File: config.mk
export PLATFORM = asap7
export DESIGN_NAME = inst_fifo
export DESIGN_NICKNAME = d
export VERILOG_FILES = /design/src/rtl/inst_fifo.sv
export SDC_FILE = /design/constraint.sdc
export NUM_CORES = 2
export LEC_CHECK = 0
export BUFFER_PORTS_ARGS = -buffer_cell BUFx2_ASAP7_75t_R
export CAP_MARGIN = 20
export CORE_MARGIN = 1
export CORE_UTILIZATION = 50
export CORNER = BC
export CTS_CLUSTER_SIZE = 12
export DETAILED_ROUTE_END_ITERATION = 10
export PLACE_DENSITY = 0.69
export SYNTH_ARGS = -nofsm -noshare
export SYNTH_HDL_FRONTEND = slang
export SYNTH_SLANG_ARGS = --single-unit
File: constraint.sdc
# times in ps, capacitances in fF
create_clock -name clk -period 840 [get_ports clk]
set_input_delay 168 -clock clk [delete_from_list [all_inputs] [get_ports clk]]
set_output_delay 168 -clock clk [all_outputs]
set_load 1 [all_outputs]
File: src/rtl/inst_fifo.sv
// Dual-ported instruction buffer between fetch and dual-issue decode.
// Accepts up to two entries per cycle and shows the two oldest entries.
module inst_fifo #(
    parameter int DEPTH = 16,
    parameter int CNT_W = $clog2(DEPTH) + 1
) (
    input  logic             clk,
    input  logic             rst,
    input  logic             flush,
    input  logic             write_en1,
    input  logic             write_en2,
    input  logic [31:0]      write_inst1,
    input  logic [31:0]      write_inst2,
    input  logic [31:0]      write_pc1,
    input  logic [31:0]      write_pc2,
    input  logic [2:0]       write_exc1,
    input  logic [2:0]       write_exc2,
    input  logic             read_en1,
    input  logic             read_en2,
    output logic             out_valid1,
    output logic             out_valid2,
    output logic [31:0]      out_inst1,
    output logic [31:0]      out_inst2,
    output logic [31:0]      out_pc1,
    output logic [31:0]      out_pc2,
    output logic [2:0]       out_exc1,
    output logic [2:0]       out_exc2,
    output logic             fifo_full,
    output logic             empty,
    output logic [CNT_W-1:0] count
);
    localparam int PTR_W = $clog2(DEPTH);

    typedef struct packed {
        logic [31:0] inst;
        logic [31:0] pc;
        logic [2:0]  exc;
    } entry_t;

    entry_t           mem_q [DEPTH];
    logic [PTR_W-1:0] wr_ptr_q, wr_ptr_d, wr_ptr_nx;
    logic [PTR_W-1:0] rd_ptr_q, rd_ptr_d, rd_ptr_nx;
    logic [CNT_W-1:0] count_q, count_d;
    logic             acc1, acc2, pop1, pop2;
    entry_t           head, head_nx;

    // Acceptance looks only at the registered count: a same-cycle pop frees nothing.
    always_comb begin
        acc1      = write_en1 && (count_q < CNT_W'(DEPTH));
        acc2      = write_en1 && write_en2 && (count_q < CNT_W'(DEPTH - 1));
        pop1      = read_en1 && (count_q != '0);
        pop2      = pop1 && read_en2 && (count_q > CNT_W'(1));
        wr_ptr_nx = wr_ptr_q + PTR_W'(1);
        rd_ptr_nx = rd_ptr_q + PTR_W'(1);
        if (flush) begin
            wr_ptr_d = '0;
            rd_ptr_d = '0;
            count_d  = '0;
        end else begin
            wr_ptr_d = wr_ptr_q + PTR_W'(acc1) + PTR_W'(acc2);
            rd_ptr_d = rd_ptr_q + PTR_W'(pop1) + PTR_W'(pop2);
            count_d  = count_q + CNT_W'(acc1) + CNT_W'(acc2)
                     - CNT_W'(pop1) - CNT_W'(pop2);
        end
    end

    always_ff @(posedge clk or posedge rst) begin
        if (rst) begin
            wr_ptr_q <= '0;
            rd_ptr_q <= '0;
            count_q  <= '0;
        end else begin
            wr_ptr_q <= wr_ptr_d;
            rd_ptr_q <= rd_ptr_d;
            count_q  <= count_d;
        end
    end

    always_ff @(posedge clk) begin
        if (!flush) begin
            if (acc1) mem_q[wr_ptr_q]  <= '{inst: write_inst1, pc: write_pc1, exc: write_exc1};
            if (acc2) mem_q[wr_ptr_nx] <= '{inst: write_inst2, pc: write_pc2, exc: write_exc2};
        end
    end

    always_comb begin
        head       = mem_q[rd_ptr_q];
        head_nx    = mem_q[rd_ptr_nx];
        out_valid1 = (count_q != '0);
        out_valid2 = (count_q > CNT_W'(1));
        out_inst1  = out_valid1 ? head.inst    : '0;
        out_pc1    = out_valid1 ? head.pc      : '0;
        out_exc1   = out_valid1 ? head.exc     : '0;
        out_inst2  = out_valid2 ? head_nx.inst : '0;
        out_pc2    = out_valid2 ? head_nx.pc   : '0;
        out_exc2   = out_valid2 ? head_nx.exc  : '0;
        fifo_full  = (count_q > CNT_W'(DEPTH - 2));
        empty      = (count_q == '0);
        count      = count_q;
    end
endmodule

[Yosys cells after proc, flatten, opt, wreduce, memory -nomap -nowiden]
Memories as Yosys holds them, arrays and structs flattened.
Cells that the tools add are included.
Cells by class
  $add $sub $neg: 10
  $lt $le $gt $ge: 4
  muxes and demuxes: 15
  reduce and logical (&&, ||, !) cells: 8
Operator list (count)
  32-bit two-way mux: 4
  4-bit by 1-bit adder with 4-bit output: 4
  5-bit by 1-bit adder with 5-bit output: 2
  5-bit by 1-bit subtractor with 5-bit output: 2
  4-bit by 1-bit adder with 4-bit output, second input constant: 2
  4-bit two-way mux: 2
  1-bit logical AND: 6
  1-bit two-way mux: 6
  3-bit two-way mux: 2
  5-bit by 1-bit > comparator with 1-bit output, second input constant: 1
  5-bit by 4-bit > comparator with 1-bit output, second input constant: 1
  5-bit logical NOT: 1
  5-bit by 4-bit less-than comparator with 1-bit output, second input constant: 1
  5-bit less-than comparator, second input constant: 1
  5-bit two-way mux: 1
  5-bit nonzero test: 1
Word-level totals
  bits in registers: 13
  bits in writable memories: 1072
  input bits: 141
  output and inout bits: 143
  logic and storage cells: 41
  memories kept: 1
Memory list
  mem_q: words 16, bits a word 67, read ports 2, clocked after Yosys merged registers in 0, wr ports 2, RTL line 40  | entry_t mem_q [DEPTH];

[Logic depth before layout (Yosys ltp)]
  depth in word-level cells: 7
  depth in mapped cells: 13
  mapped depth without buffers: 11

[Least setup slack after synthesis]
Ideal clock, no wire load.
  path kind: input -> register
  from: input write_en2
  to: register count_q[3], in the netlist count[3]
  setup time: 14.6 ps
  data arrival time: 416.9 ps
  data required time: 825.4 ps
  slack: 408.4 ps
  stages on the path: 12
  path buffers: 4
  path through: OA21x2 BUFx6f BUFx12f BUFx3 BUFx2 AND3x1 FAx1 OR2x2 FAx1 XNOR2x2 XNOR2x2 AND2x2
On the way
  longest elaborated chain between the ends: 6
RTL lines
  from (decl): RTL line 11  | input logic write_en2,
  1-bit logical AND (2 in series): RTL line 50  | acc2 = write_en1 && write_en2 && (count_q < CNT_W'(DEPTH - 1));
  5-bit by 1-bit adder with 5-bit output: RTL line 62  | count_d = count_q + CNT_W'(acc1) + CNT_W'(acc2)
  5-bit by 1-bit subtractor with 5-bit output (2 in series): RTL line 63  | - CNT_W'(pop1) - CNT_W'(pop2);
  5-bit two-way mux: RTL line 55  | if (flush) begin
  net count_d[3]: RTL line 43  | logic [CNT_W-1:0] count_q, count_d;
  to (signal assigned): RTL line 75  | count_q <= count_d;
  to (decl): RTL line 43
The timed path passes the listed nets, and every way through them passes these cells.

[Worst setup path after layout]
  from: register rd_ptr_q[1]
  to: output out_inst2[29]
On the way
  longest elaborated chain between the ends: 3
RTL lines
  from (decl): RTL line 42  | logic [PTR_W-1:0] rd_ptr_q, rd_ptr_d, rd_ptr_nx;
  from (signal assigned): RTL line 74  | rd_ptr_q <= rd_ptr_d;
  4-bit by 1-bit adder with 4-bit output: RTL line 54  | rd_ptr_nx = rd_ptr_q + PTR_W'(1);
  memory read 16 x 67 bit
  32-bit two-way mux: RTL line 94  | out_inst2 = out_valid2 ? head_nx.inst : '0;
  to (decl): RTL line 23  | output logic [31:0] out_inst2,
No other way between the ends.

==> impl_metrics.ini <==
[run_status]
status = finished with violations
violations = max-slew violations

[setup_path]
crit_path_top_delay_cell = BUFx3
critPathArrivalTime_ps = 572
crit_type = flop to output pin
cp.buffers_inverters = 4
cp_cell_sequence = BUFx6f -> BUFx6f -> BUFx3 -> AND2x2 -> AO21x1 -> OR2x2 -> OA211x2 -> AO221x1 -> OAI21x1 -> BUFx2
worstSetupEndpointType = output pin
cp-start-kind = flop
cpMostUsedCell = BUFx6f
max_stage_delay_ps = 67
worstPathMaxFanout = 117
crit_family = buffers and inverters
worstPathRequired_ps = 672

[finish]
nets = 7786
multiInputGateArea_sq_um = 579
fillCellCount = 9920
register_area_sq_um = 318
mostFrequentLayoutCells = DFFHQNx1, OA211x2, NAND2x1
synthToLayoutAreaGrowth_pct = 1.46
num_antenna_cells = 0
final_common_cell = DFFHQNx1
final_layout_size_suffix_gt1_share_pct = 35.5

[clock_tree]
clkSinkCount = 1085
h-tree-depth = 3
ctsLongestPathBuffers = 3
cts_setup_buffers = 0
path_clk_slew_ps = 15
cts_root_buf = BUFx16f
insertion_delay_ps = 83
holdBufCountCts = 0
ctsResizeCount = 0
cts_tree = built
numCtsBuffers = 100

[timing]
rsz0062_at_grt = no
post-route-period-util_pct = 88.1
max_freq_mhz = 1350
finalHoldViolCount = 0
relSlewSlack_pct = -19.2
setup_ws_ps = 99.6
fin_worst_skew_ps = 9.42
tightest_slew_ps = 382
drv_slew = 101
setup_viol = 0
layout_min_cycle_time_ps = 740
setup_tns_ps = 0

[routing]
wl_per_cell_um = 4.49
route.detailed.drc = 0
vias = 86800
drtPass1Iterations = 6
wl_mm = 36.2
drt_iter0_markers = 3363
detail-route-antenna-nets = 0
routed_via_density = 10.8

[synth]
avgSynthCellArea_sq_um = 0.123
ys.flop_type = DFFHQNx1
ys_types = 49
ys_top_cells_by_area = DFFHQNx1, OA211x2, NAND2x1
synthCells = 8153
synth_seq_cells = 1085
async_reset_ff_share_pct = 1.20
yosysSeqAreaShare_pct = 31.7
synth_area_sq_mm = 0.00100
synth_warnings = 1
synth_top_area_share_pct = 31.2
yosysTopAreaCell = DFFHQNx1

[floorplanning]
start_util_pct = 50.3
fp.dieW_um = 46.8
ios = 284
core_sq_mm = 0.00199
die_y_um = 46.8
dieArea_sq_mm = 0.00219
rows = 165

[power]
p_leak_uw = 0.691
pwr_density_cell_mw_per_mm2 = 10100
ir_drop_mv = 5.36

[hold_path]
hold_path.class = flop to flop

[global_routing]
gr-total-overflow = 0
grt_max_degree = 140
grt_first_pass_wirelength_mm = 49.3
grt_pass1_vias = 71900
grt_usage_pct = 18.7

[place]
portBuffers = 283
dp_hpwl_mm = 19.1
place_ws_ps = 250
gp_congestion = 0.599

[run]
maxCapViolCount = 0
[synthesized netlist by cell type (228+ instances only)]
| cell | count |
|---|---|
| INVx1 | 643 |
| BUFx2 | 927 |
| NAND2x1 | 878 |
| OA211x2 | 888 |
| AO222x2 | 247 |
| AO221x1 | 396 |
| AND2x2 | 261 |
| DFFHQNx1 | 1072 |
| NOR2x1 | 514 |
| OA21x2 | 592 |
| AO21x1 | 652 |
| AOI21x1 | 228 |
[path summary, 6_finish.rpt]
| path | from | slack (ps) | to | cells after the start |
|---|---|---|---|---|
| min reg2reg | mem_q[13][16]$_DFFE_PP_ | 36 | mem_q[13][16]$_DFFE_PP_ | 1 |
| min | mem_q[13][16]$_DFFE_PP_ | 36 | mem_q[13][16]$_DFFE_PP_ | 1 |
| max reg2reg | count[3]$_DFF_PP0_ | 334 | mem_q[10][55]$_DFFE_PP_ | 7 |
| max | rd_ptr_q[1]$_DFF_PP0_ | 100 | out_inst2[29] | 10 |
| min in group asynchronous | rst | 109 | count[2]$_DFF_PP0_ | 2 |
| max in group asynchronous | rst | 700 | rd_ptr_q[1]$_DFF_PP0_ | 2 |
[cells by family (layout without fill, tap and decap cells)]
family,Yosys count,count (layout),share of synthesized area (%)
other,1,13,0.00436
buffers and inverters,1675,1160,10.7
AO/OA/AOI/OAI,3377,3377,39.8
XOR/XNOR,10,10,0.163
adder cells (fa/ha/maj),4,4,0.0815
flip-flops,1085,1085,31.7
AND/OR/NAND/NOR,2001,2001,17.6
[state kept, by name, indices dropped and copies added, names as in the netlist]
name	flops
count	5
rd_ptr_q	4
wr_ptr_q	4
mem_q	1072
[cell type report]
class	count	share of cell area, %
tap	413	1.18
clock inverter	5	0.143
inverter	646	2.80
multi-input combinational	5392	57.0
tie	13	0.0559
sequential	1085	31.2
clock buffer	106	4.28
timing repair buffer	403	3.33
[metrics by stage]
stage,total power [uW],hold WS (ps),utilization [%],instance area (sq um),std cells
after CTS,10100,36.3,51.1,1020,8063
after floorplan,6920,34.0,-,1000,8165
after global placement,7760,35.4,48.8,972,7951
after detailed placement,7780,35.7,48.8,972,7952
final,10300,36.3,51.1,1020,8063
after global routing,10400,36.7,51.1,1020,8063
[report_power, final]
group / internal [uW] / switching, uW / leakage, uW
clock: 1580 / 830 / 0.0461
combinational: 2520 / 2250 / 0.490
sequential: 2720 / 365 / 0.155
total: 6820 / 3450 / 0.691
[metal layers]
| metal | vias to the layer above | global-route usage [%] | routed length, um |
|---|---|---|---|
| M4 | 1163 | 8.07 | 7090 |
| M6 | 4 | 0.0703 | 27 |
| M3 | 10400 | 37.7 | 16900 |
| M2 | 46900 | 41.2 | 10700 |
| M1 | 28300 | - | - |
| M5 | 21 | 4.51 | 1500 |
| M7 | - | 0.100 | 21 |
No activity file was read; power rests on OpenSTA's default activity.
